File: config.mk
export PLATFORM = asap7
export DESIGN_NAME = calc_display_driver
export DESIGN_NICKNAME = d
export VERILOG_FILES = /design/src/rtl/calc_pkg.sv /design/src/rtl/calc_display_driver_seg7_decoder.sv /design/src/rtl/calc_display_driver.sv
export SDC_FILE = /design/constraint.sdc
export NUM_CORES = 1
export LEC_CHECK = 0
export BUFFER_PORTS_ARGS = -buffer_cell BUFx3_ASAP7_75t_R
export CELL_PAD_IN_SITES_DETAIL_PLACEMENT = 1
export CELL_PAD_IN_SITES_GLOBAL_PLACEMENT = 2
export CORE_MARGIN = 2.5
export CORE_UTILIZATION = 46
export CORNER = BC
export CTS_CLUSTER_SIZE = 14
export DETAILED_ROUTE_END_ITERATION = 8
export HOLD_SLACK_MARGIN = 8.0
export PLACE_DENSITY_LB_ADDON = 0.1
export SETUP_SLACK_MARGIN = 20.0
export SLEW_MARGIN = 20
export SYNTH_ARGS = -nofsm -noshare
export SYNTH_HDL_FRONTEND = slang
export SYNTH_HIERARCHICAL = 1
export SYNTH_MINIMUM_KEEP_SIZE = 0
export SYNTH_SLANG_ARGS = --single-unit
export TNS_END_PERCENT = 50
File: constraint.sdc
# times in ps, capacitances in fF
create_clock -name clock -period 620 [get_ports clock]
set_input_delay 124 -clock clock [delete_from_list [all_inputs] [get_ports clock]]
set_output_delay 124 -clock clock [all_outputs]
set_load 1 [all_outputs]
File: src/rtl/calc_pkg.sv
// Shared calculator definitions: glyph codes, status word, digit-write request.
package calc_pkg;

  localparam logic [3:0] GLYPH_PLUS  = 4'd10;
  localparam logic [3:0] GLYPH_MINUS = 4'd11;
  localparam logic [3:0] GLYPH_STAR  = 4'd12;
  localparam logic [3:0] GLYPH_BLANK = 4'd13;
  localparam logic [3:0] GLYPH_EQ    = 4'd14;
  localparam logic [3:0] GLYPH_E     = 4'd15;

  // position value that, together with wr, blanks the whole buffer
  localparam logic [3:0] POS_CLEAR = 4'hF;

  // segments {g,f,e,d,c,b,a}, active-low, all dark
  localparam logic [6:0] SEG_OFF = 7'h7F;

  typedef enum logic [1:0] {
    ST_IDLE   = 2'b00,
    ST_BUSY   = 2'b01,
    ST_RESULT = 2'b10,
    ST_ERROR  = 2'b11
  } status_t;

  typedef enum logic {
    S_GUARD = 1'b0,
    S_ON    = 1'b1
  } scan_state_t;

  typedef struct packed {
    logic       vld;
    logic [3:0] pos;
    logic [3:0] data;
  } dig_wr_t;

endpackage

File: src/rtl/calc_display_driver_seg7_decoder.sv
// Glyph code to active-low 7-segment pattern {g,f,e,d,c,b,a}.
module seg7_decoder
  import calc_pkg::*;
(
  input  logic [3:0] glyph,
  output logic [6:0] seg
);

  // full 16-entry table, every code has a defined pattern
  always_comb begin
    seg = SEG_OFF;
    case (glyph)
      4'd0:        seg = 7'h40;
      4'd1:        seg = 7'h79;
      4'd2:        seg = 7'h24;
      4'd3:        seg = 7'h30;
      4'd4:        seg = 7'h19;
      4'd5:        seg = 7'h12;
      4'd6:        seg = 7'h02;
      4'd7:        seg = 7'h78;
      4'd8:        seg = 7'h00;
      4'd9:        seg = 7'h10;
      GLYPH_PLUS:  seg = 7'h39;  // b,c,g
      GLYPH_MINUS: seg = 7'h3F;  // g
      GLYPH_STAR:  seg = 7'h1C;  // a,b,f,g (raised box)
      GLYPH_BLANK: seg = SEG_OFF;
      GLYPH_EQ:    seg = 7'h37;  // d,g
      GLYPH_E:     seg = 7'h06;  // a,d,e,f,g
      default:     seg = SEG_OFF;
    endcase
  end

endmodule

File: src/rtl/calc_display_driver.sv
// Digit buffer plus time-multiplexed active-low 7-segment scan driver.
// Each slot starts with a short all-anodes-off guard to avoid ghosting.
module calc_display_driver
  import calc_pkg::*;
#(
  parameter int NUM_DIGITS   = 8,
  parameter int SLOT_CYCLES  = 50000,
  parameter int GUARD_CYCLES = 16,
  parameter int BLINK_DIV    = 24
) (
  input  logic                  clock,
  input  logic                  reset,
  input  logic                  wr,
  input  logic [3:0]            data,
  input  logic [3:0]            position,
  input  logic [1:0]            status,
  output logic [NUM_DIGITS-1:0] an,
  output logic [6:0]            seg,
  output logic                  dp
);

  localparam int IW = (NUM_DIGITS > 1) ? $clog2(NUM_DIGITS) : 1;
  localparam int CW = $clog2(SLOT_CYCLES);
  localparam logic [IW-1:0] IDX_LAST   = IW'(NUM_DIGITS - 1);
  localparam logic [CW-1:0] CNT_LAST   = CW'(SLOT_CYCLES - 1);
  localparam logic [CW-1:0] GUARD_LAST = CW'(GUARD_CYCLES - 1);

  logic [NUM_DIGITS-1:0][3:0] dbuf;
  logic [CW-1:0]              cnt;
  logic [IW-1:0]              idx;
  logic [BLINK_DIV:0]         blink_cnt;
  scan_state_t                state_q, state_d;
  dig_wr_t                    req;
  status_t                    st;
  logic [6:0]                 seg_cur;
  logic [NUM_DIGITS-1:0]      an_d;
  logic [6:0]                 seg_d;
  logic                       dp_d;
  logic                       blink_on;

  assign req      = '{vld: wr, pos: position, data: data};
  assign st       = status_t'(status);
  assign blink_on = blink_cnt[BLINK_DIV];

  // digit buffer: single-entry write or clear-all; out-of-range positions dropped
  always_ff @(posedge clock or negedge reset) begin
    if (!reset) begin
      dbuf <= {NUM_DIGITS{GLYPH_BLANK}};
    end else if (req.vld) begin
      if (req.pos == POS_CLEAR) begin
        dbuf <= {NUM_DIGITS{GLYPH_BLANK}};
      end else begin
        for (int i = 0; i < NUM_DIGITS; i++)
          if (req.pos == 4'(i)) dbuf[i] <= req.data;
      end
    end
  end

  // slot counter spans guard+on; digit index advances when the slot wraps
  always_ff @(posedge clock or negedge reset) begin
    if (!reset) begin
      cnt       <= '0;
      idx       <= '0;
      blink_cnt <= '0;
    end else begin
      blink_cnt <= blink_cnt + 1'b1;
      if (cnt == CNT_LAST) begin
        cnt <= '0;
        idx <= (idx == IDX_LAST) ? '0 : idx + 1'b1;
      end else begin
        cnt <= cnt + 1'b1;
      end
    end
  end

  // scan state register
  always_ff @(posedge clock or negedge reset) begin
    if (!reset) state_q <= S_GUARD;
    else        state_q <= state_d;
  end

  // scan next-state: guard ends after GUARD_CYCLES, on-phase ends at slot end
  always_comb begin
    state_d = state_q;
    case (state_q)
      S_GUARD: if (cnt == GUARD_LAST) state_d = S_ON;
      S_ON:    if (cnt == CNT_LAST)   state_d = S_GUARD;
      default: state_d = S_GUARD;
    endcase
  end

  seg7_decoder u_dec (
    .glyph (dbuf[idx]),
    .seg   (seg_cur)
  );

  // next output values: enable current digit, error blink blanks anodes, busy lights dp0
  always_comb begin
    an_d  = '1;
    seg_d = SEG_OFF;
    dp_d  = 1'b1;
    if (state_q == S_ON) begin
      seg_d = seg_cur;
      if (!(st == ST_ERROR && blink_on)) begin
        an_d = ~(NUM_DIGITS'(1) << idx);
        if (st == ST_BUSY && idx == '0) dp_d = 1'b0;
      end
    end
  end

  // registered pin drivers
  always_ff @(posedge clock or negedge reset) begin
    if (!reset) begin
      an  <= '1;
      seg <= SEG_OFF;
      dp  <= 1'b1;
    end else begin
      an  <= an_d;
      seg <= seg_d;
      dp  <= dp_d;
    end
  end

endmodule
---- Word level (Yosys, flattened, before mapping) ----
Memory sizes are Yosys's and may differ from the RTL's.
Index checks and enable logic that the tools add are counted.
Widths: inputs -> output; s select.
storage, ports and cells
  memories ................................ 1
  input port bits ......................... 13
  memory bits (writable) .................. 0
  ROM bits ................................ 112
  output and inout bits ................... 16
  register bits ........................... 93
  latch bits .............................. 0
  word-level logic and storage cells ...... 78
memory list
  memory            depth  bits a word  read ports  clocked after Yosys merged registers in  wr ports  RTL line                                RTL
  (name not given)  16     7            1           0                                        0         calc_display_driver_seg7_decoder.sv:12  case (glyph)
cells by class
  equal/unequal tests ..................... 13
  multipliers ............................. 0
  bitwise gates (word level) .............. 2
  order comparisons ....................... 1
  reduce and logical (&&, ||, !) cells .... 20
  divide/modulo/power cells ............... 0
  multiplexer cells ....................... 22
  add/subtract/negate cells ............... 3
  shifts and indexed selects .............. 1
operator list
  operator               number
  $mux 4                 9
  $mux 32                1
  $add 25x1->25 const B  1
  $add 16x1->16 const B  1
  $eq 16x16->1 const B   1
  $eq 16x4->1 const B    1
  $eq 4x3->1 const B     4
  $mux 16                1
  $mux 8                 2
  $reduce_and 2->1       8
  $reduce_bool 2->1      8
  $bmux 4 s3             1
  $eq 4x2->1 const B     2
  $not 8->8              1
  $shl 1x3->8 const A    1
  $mux 7                 1
  $mux 1                 5
  $eq 4x1->1 const B     1
  $eq 4x4->1 const B     1
  $logic_not 4->1        1
  $lt 3x4->1 const B     1
  $add 3x1->3 const B    1
  $eq 3x3->1 const B     1
  $logic_not 3->1        1
  6 further kinds        7

---- Depth between registers and ports, before layout ----
Gate-level depths: netlist (run 1).
  depth in word-level cells ............... 5
  mapped depth ............................ 12

---- Cells and area by module ----
Netlist (run 1), hierarchy kept.
modules (own cells, without submodules)
  module               area each (µm²)  cells each  sequential area each (µm²)  instances
  calc_display_driver  64.619           403         35.254                      1
  seg7_decoder         3.762            38          0.000                       1

---- Worst setup path after synthesis (run 1) ----
Ideal clock, no wire load.
  kind .................................... reg2reg
  start ................................... register idx[0]
  end ..................................... register seg[5]
  data required time ...................... 605.4 ps
  period minus slack after synthesis ...... 268.0 ps
  buffers on the path ..................... 2
  stages on the path, launching flop included .. 12
  arrival time ............................ 253.4 ps
  slack ................................... 352.0 ps
  path through ............................ DFFASRHQNx1 BUFx2 INVx1 NAND2x1 OA22x2 OA211x2 AOI21x1 BUFx3 XNOR2x2 OA21x2 OA21x2 OR2x2
between the ends
  longest elaborated chain between the ends .. 4
ends and longest elaborated chain
  element                       RTL line                    RTL
  from (decl)                   calc_display_driver.sv:30   logic [IW-1:0] idx;
  from (signal assigned)        calc_display_driver.sv:69   idx <= (idx == IDX_LAST) ? '0 : idx + 1'b1;
  $bmux 4 s3                    calc_display_driver.sv:93   .glyph (dbuf[idx]),
  $mux 4 (not written as such)  calc_display_driver.sv:93
  $mem_v2 16x7                  -
  via seg_cur[5]                calc_display_driver.sv:35   logic [6:0] seg_cur;
  $mux 7                        calc_display_driver.sv:102  if (state_q == S_ON) begin
  via seg_d[5]                  calc_display_driver.sv:37   logic [6:0] seg_d;
  to (signal assigned)          calc_display_driver.sv:119  seg <= seg_d;
  to (decl)                     calc_display_driver.sv:18   output logic [6:0] seg,
The timed path passes the listed nets, and every way through them passes these cells. The select of a mux whose other input is x is not followed.
A chain may end at the register's enable or synchronous reset.

---- Final worst setup path (run 1) ----
  start ................................... register idx[0]
  end ..................................... register seg[3]
The elaborated chain is that of the path after synthesis.

==> results of run 1 <==
[layer usage]
layer,vias to the layer above,share of wire,GRT usage
M6,0,0,0
M1,1587,-,-
M7,-,0,0
M2,2330,0.45,0.121
M4,22,0.055,0.0148
M5,0,0.017,0.0131
M3,137,0.47,0.0905
[path summary, 6_finish.rpt]
path / startpoint / end / slack (ps) / cells after the start
worst max-delay path: idx[0]$_DFFE_PN0P_ / seg[3]$_DFF_PN1_ / 265 / 10
worst min-delay path: blink_cnt[0]$_DFF_PN0_ / blink_cnt[0]$_DFF_PN0_ / 43 / 0
worst max register to register: idx[0]$_DFFE_PN0P_ / seg[3]$_DFF_PN1_ / 265 / 10
worst min register to register: blink_cnt[0]$_DFF_PN0_ / blink_cnt[0]$_DFF_PN0_ / 43 / 0
max in group asynchronous: reset / dbuf[15]$_DFFE_PN1P_ / 396 / 2
min in group asynchronous: reset / blink_cnt[23]$_DFF_PN0_ / 92 / 1
[sequential cells by signal, indices dropped and copies added, names as in the netlist]
register	count
cnt	16
seg	7
dp	1
idx	3
state_q	1
an	8
blink_cnt	25
dbuf	32
[per-stage QoR]
stage / total power, mW / instances / area, µm²
2_1_floorplan: 0.345 / 533 / 72.4
3_3_place_gp: 0.369 / 627 / 75.6
3_5_place_dp: 0.370 / 627 / 75.6
4_1_cts: 0.483 / 641 / 76.9
5_1_grt: 0.498 / 641 / 76.9
6_report: 0.479 / 641 / 76.9
[cell families after synthesis]
family | after synthesis | share of synthesized area
buffers and inverters | 67 | 0.0574
DFF | 93 | 0.516
xor gates and xnor gates | 33 | 0.0776
and+or+nand+nor | 159 | 0.215
other | 1 | 0.000640
AOI/OAI and AO/OA | 88 | 0.134
[power groups by stage]
stage               Combinational, mW  Sequential [mW]  Clock, mW
floorplan                       0.120            0.226          0
global placement                0.140            0.229          0
detailed placement              0.141            0.229          0
CTS                             0.142            0.224      0.118
global route                    0.148            0.225      0.125
finish                          0.140            0.224      0.115
[Yosys cell counts (3+ instances only)]
library cell  number  area share
AND2x2            21       0.027
AND3x1            10       0.013
AND4x1             5      0.0075
AO21x1            26       0.033
BUFx2             19       0.020
BUFx6f             3      0.0064
DFFASRHQNx1       93        0.52
INVx1             42       0.027
NAND2x1           40       0.051
NOR2x1            17       0.022
OA211x2            6       0.010
OA21x2            39       0.058
OA22x2             5       0.011
OAI21x1           10       0.017
OR2x2             13       0.017
OR3x1             20       0.026
OR3x2              5      0.0075
OR4x1             15       0.022
OR4x2              3      0.0051
OR5x1              6       0.010
XNOR2x2            8       0.019
XOR2x2            24       0.056
[cell type report]
type / count / share of cell area
flip-flops and latches: 93 / 0.458
clock inverters: 4 / 0.00417
multi-input cells: 280 / 0.379
tie cells: 93 / 0.0529
clock buffers: 10 / 0.0129
well taps: 88 / 0.0334
inverters: 44 / 0.0262
repair buffers: 29 / 0.0330
[critical path, stage by stage, from the launching register on]
cell	delay, ps
DFFASRHQNx1	84
INVx1	48
NAND2x1	31
OA22x2	26
OA211x2	26
AOI21x1	33
INVx1	22
OR3x1	28
NAND2x1	11
AND2x2	15
OR2x2	13
==> metrics.cfg, run 1 <==
[status]
outcome = completed

[sta]
worst_slack_ps = 265
maxSlewViolCount = 0
hold_viol = 0
final.setup.tns_ps = 0
rsz0062_at_grt = no
holdWs_ps = 43.1
fin_skew_ps = 3.56
fin_crit_ps = 355
clock.fmax_ghz = 2.82
slew_headroom = 0.357
fin_crit_sh = 0.573
worst_slew_pin_slew_ps = 206
setup_violations = 0

[routing]
drc = 0
detail_route.vias_per_cell = 6.36
vias = 4076
route.m3.wl_um = 549
drt_iter0_markers = 140
wire_per_inst_um = 1.81
wl_m2_um = 525
drtPass1Iterations = 3
final_antenna_net_count = 0
m4_length_um = 64
drt_wl_total_um = 1160

[synthesis]
seq_area_frac_synth = 0.516
async_reset_ff_frac = 1.00
yosys_warnings = 33
avgSynthCellArea_um2 = 0.155
ys_ff_latch = 93
netlist_area_um2 = 68.4
synthCells = 441
ys.flop_type = DFFASRHQNx1
synth_cell_types = 33

[clock_tree]
cts_buffers = 9
clk_pin_slew_worst_paths_ps = 20
clk_latency_ps = 49
ctsHoldBuffers = 0
cts_root_buf = BUFx4
cts_resized = 0
clk_path_buf_depth = 2
h-tree-depth = 3
cts_sinks = 93
postCtsSetupRepairBufs = 0
cts_tree = done

[place]
gp_congestion = 0.535
numPortBuffers = 28
dp_hpwl_um = 872
dp_slack_ps = 270

[floorplanning]
coreArea_um2 = 144
die_area_um2 = 296
die_h_um = 17.2
ios = 29
start_util = 0.474
die_x_um = 17.2
rows = 44

[setup_path]
endpoint_kind = register
critPathArrivalTime_ps = 390
crit_fanout = 19
path_class = reg -> reg
required_ps = 655
crit_path_start_kind = register

[power]
peakVddDrop_v = 0.00157
p_sw_mw = 0.152
clockPowerShare = 0.240
cellInternalPower_mw = 0.327
leakage_nw = 38.0
comb_power_share = 0.293
p_per_area_nw_per_um2 = 6230
power_frac_seq = 0.467
switching_share = 0.317

[run]
cap_violations = 0

[global_routing]
grt_pass1_wl_um = 1940
grt_max_degree = 69
grt_pass1_vias = 3882
grt_overflow_total = 0
grtUsageTotal = 0.0491

[finish]
fin_util = 0.533
drive_gt1_frac = 0.311
fin_nets = 563
ff_latch_area_um2 = 35.3
multi_input_area_um2 = 29.2
layout.cells.most_common_list = DFFASRHQNx1, TIEHIx1, INVx1, NAND2x1, OA21x2
area_growth_pct = 12.5
n_fill_cell = 961
antenna_cells = 0

[hold_path]
hold_path.class = reg -> reg

(Power assumes the default switching activity.)
==> run 2: changes to the inputs <==
- ABC_AREA: default -> 1
- CORE_UTILIZATION: 46 -> 38
- clock period: 620 -> 320 ps (I/O delays scaled with it)
==> run 2 against run 1 <==
Routed wire length is 27% higher; flip-flop and latch count is the same; sequential share of layout area decreased by 6.5 points; maximum frequency increased by 35%; design area rose by 16%; hold slack worse by 17 ps; clock power increased by 110%; global-route usage hardly changed; cell count up 23%; largest power group unchanged.
==> metrics.cfg, run 2 <==
[finish]
final_common_cell = NAND2x1
fin_nets = 693
area_growth_pct = 12.9
top_regs = dbuf x32, blink_cnt x25, cnt x16
drive_gt1_frac = 0.173
layout.cells.most_common_list = NAND2x1, DFFASRHQNx1, TIEHIx1, INVx1, NOR2x1
antenna_cells = 0
n_fill_cell = 1299
largest_register_ffs = 32
stdcell_count = 788
top_register = dbuf

[floorplanning]
die_area_um2 = 378
start_util = 0.394
die_x_um = 19.5
ios = 29
rows = 52
die_h_um = 19.5
coreArea_um2 = 202

[routing]
detail_route.vias_per_cell = 6.10
drt_iter0_markers = 82
drc = 0
wire_per_inst_um = 1.87
m4_length_um = 52
route.m3.wl_um = 667
final_antenna_net_count = 0
vias = 4809
wl_m2_um = 717
drt_wl_total_um = 1470
top_layer = M5
drtPass1Iterations = 3

[synthesis]
synth_top_cell_by_area = DFFASRHQNx1
synth_top_area_frac = 0.444
seq_area_frac_synth = 0.444
async_reset_ff_frac = 1.00
synth_commonest_cells = NAND2x1, DFFASRHQNx1, INVx1, NOR2x1, OAI21x1
ys_ff_latch = 93
synth_cell_types = 35
avgSynthCellArea_um2 = 0.142
synth_top_cells_by_area = DFFASRHQNx1, NAND2x1, NOR2x1, XOR2x2, OAI21x1
synth_most_common_cell = NAND2x1
synthCells = 559
netlist_area_um2 = 79.4
yosys_warnings = 33
ys.flop_type = DFFASRHQNx1

[place]
placedCellCount = 773
gp_congestion = 0.540
numPortBuffers = 28
dp_hpwl_um = 1160

[setup_path]
endpoint_kind = register
critPathArrivalTime_ps = 298
crit_fanout = 9
path_class = reg -> reg
required_ps = 355
crit_path_start_kind = register

[clock_tree]
clk_latency_ps = 49
cts_resized = 0
ctsHoldBuffers = 0
clk_pin_slew_worst_paths_ps = 21
postCtsSetupRepairBufs = 0
h-tree-depth = 3
cts_tree = done
cts_buffers = 9
clk_path_buf_depth = 2
cts_sinks = 93
cts_root_buf = BUFx4

[sta]
rsz0062_at_grt = no
clock.fmax_ghz = 3.81
setup_violations = 0
fin_crit_ps = 263
fin_crit_sh = 0.821
final.setup.tns_ps = 0
holdWs_ps = 25.8
hold_viol = 0
worst_slew_pin_slew_ps = 95.7
fin_skew_ps = 3.62
slew_headroom = 0.701
maxSlewViolCount = 0

[run]
cap_violations = 0

[global_routing]
grtUsageTotal = 0.0488
grt_pass1_vias = 4728
grt_pass1_wl_um = 2440
grt_overflow_total = 0
grt_max_degree = 39

[power]
leakage_nw = 41.9
p_per_area_nw_per_um2 = 10200
peakVddDrop_v = 0.00266

[status]
outcome = completed

[hold_path]
hold_path.class = in -> async

==> run 2: cell count changes after synthesis, sizes merged, moves of 10 or more <==
cell / before / now
OA21: 39 / 3
OR4: 18 / 5
AO22: 0 / 16
AO21: 26 / 14
AND2: 21 / 11
INV: 44 / 89
AOI21: 1 / 11
NOR2: 17 / 75
BUF: 23 / 12
OAI21: 10 / 33
OR3: 26 / 0
NAND2: 40 / 116
==> run 2: worst max-delay path: stages, from the launching register on <==
cell and delay (ps):
DFFASRHQNx1 58, INVx1 22, NOR2x1 25, AO22x1 29, OAI21x1 10, NAND2x1 28, INVx5 13, NAND2x2 13
NAND2x2 16, XOR2x1 16, OR2x2 16
==> run 2: logic make-up after synthesis <==
family / synth area share
XOR/XNOR: 0.0713
flip-flops: 0.444
buffers and inverters: 0.0661
AO/OA/AOI/OAI: 0.114
AND/OR/NAND/NOR: 0.304
other: 0.000551
==> run 2: final cells by class <==
cell class	count	area, µm²	share of cell area
inverters	89	4.16	0.0464
well taps	104	3.03	0.0339
multi-input cells	364	38.8	0.433
clock inverters	3	0.262	0.00293
repair buffers	30	2.74	0.0306
flip-flops and latches	93	35.3	0.394
tie cells	93	4.07	0.0454
clock buffers	12	1.24	0.0138
==> run 2: path summary, 6_finish.rpt <==
kind	startpoint	endpoint	slack, ps	depth (start not counted)
min reg2reg	blink_cnt[0]$_DFF_PN0_	blink_cnt[0]$_DFF_PN0_	36	0
max in group asynchronous	reset	dbuf[2]$_DFFE_PN1P_	214	2
max reg2reg	idx[1]$_DFFE_PN0P_	seg[3]$_DFF_PN1_	57	10
min in group clock	blink_cnt[0]$_DFF_PN0_	blink_cnt[0]$_DFF_PN0_	36	0
max	idx[1]$_DFFE_PN0P_	seg[3]$_DFF_PN1_	57	10
min	reset	dbuf[21]$_DFFE_PN0P_	26	1
==> run 2: power by group <==
group | internal, mW | leakage [nW] | total, mW | switching (mW)
clock | 0.0956 | 1.12 | 0.244 | 0.149
combinational | 0.110 | 30.5 | 0.273 | 0.163
sequential | 0.381 | 10.3 | 0.395 | 0.0143
total | 0.586 | 41.9 | 0.912 | 0.325
==> run 2: through the flow <==
| step | instance area, µm² | utilization | power, mW | worst slack (ps) |
|---|---|---|---|---|
| 4_1_cts | 89.6 | 0.444 | 0.922 | 54.9 |
| 5_1_grt | 89.6 | 0.444 | 0.950 | 43.8 |
| 6_report | 89.6 | 0.444 | 0.912 | 57.3 |
| 3_5_place_dp | 88.1 | 0.437 | 0.680 | 60.1 |
| 3_3_place_gp | 88.1 | 0.437 | 0.677 | 65.6 |
| 2_1_floorplan | 83.4 | - | 0.622 | 87.5 |
==> run 2: routing by layer <==
metal,global-route usage,up-vias
M4,0.00915,26
M6,0,0
M2,0.126,2790
M3,0.0889,113
M5,0.0145,0
M1,-,1880
M7,0,-
==> run 3: changes to the inputs <==
- clock period: 320 -> 220 ps (I/O delays scaled with it)
==> run 3 against run 2 <==
The run now ends with setup timing unresolved; maximum frequency grew 15%; sequential share of layout area shrank 1.6 points; routed wire length grew 4.2%; via count grew 3.2%; power grew 55%; hold slack lost 9.6 ps; non-clock buffer count grew 28; combinational power grew 63%; clock skew grew 1.3 ps; critical path type unchanged; largest power group unchanged; highest routed layer unchanged.
==> metrics.cfg, run 3 (synthesis gave the netlist of run 2 again) <==
[routing]
drt_iter0_markers = 62
wire_per_inst_um = 1.88
wl_m2_um = 728
vias = 4961
final_antenna_net_count = 0
drtPass1Iterations = 4
drc = 0
route.m3.wl_um = 703
detail_route.vias_per_cell = 6.06
drt_wl_total_um = 1540
m4_length_um = 69

[floorplanning]
ios = 29
start_util = 0.394
coreArea_um2 = 202
die_h_um = 19.5
die_x_um = 19.5
die_area_um2 = 378
rows = 52

[finish]
layout.cells.most_common_list = NAND2x1, DFFASRHQNx1, TIEHIx1, INVx1, NOR2x1
top_register = dbuf
largest_register_ffs = 32
final_cell_area_um2 = 93.4
antenna_cells = 0
fin_nets = 722
fin_util = 0.463
top_regs = dbuf x32, blink_cnt x25, cnt x16
drive_gt1_frac = 0.234
multi_input_area_um2 = 39.6
final_common_cell = NAND2x1
area_growth_pct = 17.7
n_fill_cell = 1324
ff_latch_area_um2 = 35.3

[hold_path]
hold_path.class = in -> reg

[setup_path]
r2r.worst_path.cells = 11
slowest_delay_ps = 55
cp.depth = 11
path_class = reg -> reg
required_ps = 256
crit_family = simple AND/OR/NAND/NOR gates
path_buf_inv = 3
endpoint = seg[3]$_DFF_PN1_
cp_common_cell = NAND2x2
startpoint = idx[1]$_DFFE_PN0P_
path_cells = INVx2 -> NOR2x2 -> AO22x2 -> OAI21x1 -> NAND2x1 -> BUFx6f -> INVx5 -> NAND2x2 -> NAND2x2 -> XOR2x1 -> OR2x2
crit_path_start_kind = register
crit_fanout = 6
reg2reg_slack_ps = -9
critPathArrivalTime_ps = 265
endpoint_kind = register
timing.rr.start = idx[1]$_DFFE_PN0P_
r2r-end = seg[3]$_DFF_PN1_
crit_slowest_cell = DFFASRHQNx1

[clock_tree]
h-tree-depth = 3
cts_tree = done
clk_latency_ps = 51
clk_pin_slew_worst_paths_ps = 21
cts_root_buf = BUFx4
clk_path_buf_depth = 2
cts_buffers = 9
cts_sinks = 93

[place]
numPortBuffers = 28
gp_congestion = 0.535
dp_hpwl_um = 1190
place_area_um2 = 90.3

[sta]
slew_headroom = 0.700
holdWs_ps = 16.3
clock.fmax_ghz = 4.37
rsz0062_at_grt = yes
fin_crit_ps = 229
final.setup.tns_ps = -44.3
worst_slew_pin_slew_ps = 95.9
fin_crit_sh = 1.04
setup_violations = 7
fin_skew_ps = 4.89
hold_viol = 0
maxSlewViolCount = 0
worst_slack_ps = -8.62

[power]
finalPower_mw = 1.42
peakVddDrop_v = 0.00503
p_per_area_nw_per_um2 = 15200
leakage_nw = 46.4

[global_routing]
grt_pass1_vias = 4821
grt_overflow_total = 0
grt_max_degree = 30
grtUsageTotal = 0.0497
grt_pass1_wl_um = 2470

[run]
cap_violations = 0

[status]
failed_checks = setup timing
outcome = finished with violations

==> run 3: report_power, final <==
group / switching (mW) / internal (mW) / total, mW / leakage [nW]
clock network: 0.231 / 0.167 / 0.398 / 1.37
registers: 0.0209 / 0.553 / 0.574 / 10.3
logic: 0.250 / 0.194 / 0.444 / 34.7
==> run 3: repair_timing <==
| item | CTS | global route |
|---|---|---|
| setup buffers | 5 | 1 |
| endpoints found under the setup margin | 7 | 7 |
| pin swaps | 9 | 6 |
| gates cloned | 0 | 1 |
| hold buffers | 1 | 0 |
| gates resized for setup | 11 | 2 |
| hold endpoints to repair | 12 | 0 |
==> run 3: layer usage <==
metal  part of all wire  vias up  global-route usage
M7                    0        -                   0
M2                 0.47     2866               0.127
M5                0.021        0              0.0144
M6                    0        0                   0
M1                    -     1940                   -
M3                 0.46      129              0.0916
M4                0.045       26             0.00885
==> run 3: worst min path at each step <==
stage                           start                endpoint  slack [ps]  cells past startpoint
6_report                    status[1]            dp$_DFF_PN1_          16                      2
4_1_cts                     status[1]            dp$_DFF_PN1_          13                      2
5_1_grt                     status[1]            dp$_DFF_PN1_          13                      2
3_3_place_gp   blink_cnt[0]$_DFF_PN0_  blink_cnt[0]$_DFF_PN0_          37                      0
2_1_floorplan                   reset         an[0]$_DFF_PN1_          18                      0
3_5_place_dp   blink_cnt[0]$_DFF_PN0_  blink_cnt[0]$_DFF_PN0_          38                      0
==> run 3: cell type report <==
type,count,area share
Multi-Input combinational cell,365,0.424
Timing Repair Buffer,58,0.0592
Sequential cell,93,0.377
Tap cell,104,0.0325
Clock buffer,12,0.0150
Clock inverter,4,0.00375
Tie cell,93,0.0436
Inverter,89,0.0450
==> run 3: through the flow <==
stage / worst slack (ps) / cells
2_1_floorplan: 0.104 / 651
3_3_place_gp: -10.2 / 794
3_5_place_dp: -12.9 / 794
4_1_cts: -7.22 / 816
5_1_grt: -16.3 / 818
6_report: -8.62 / 818
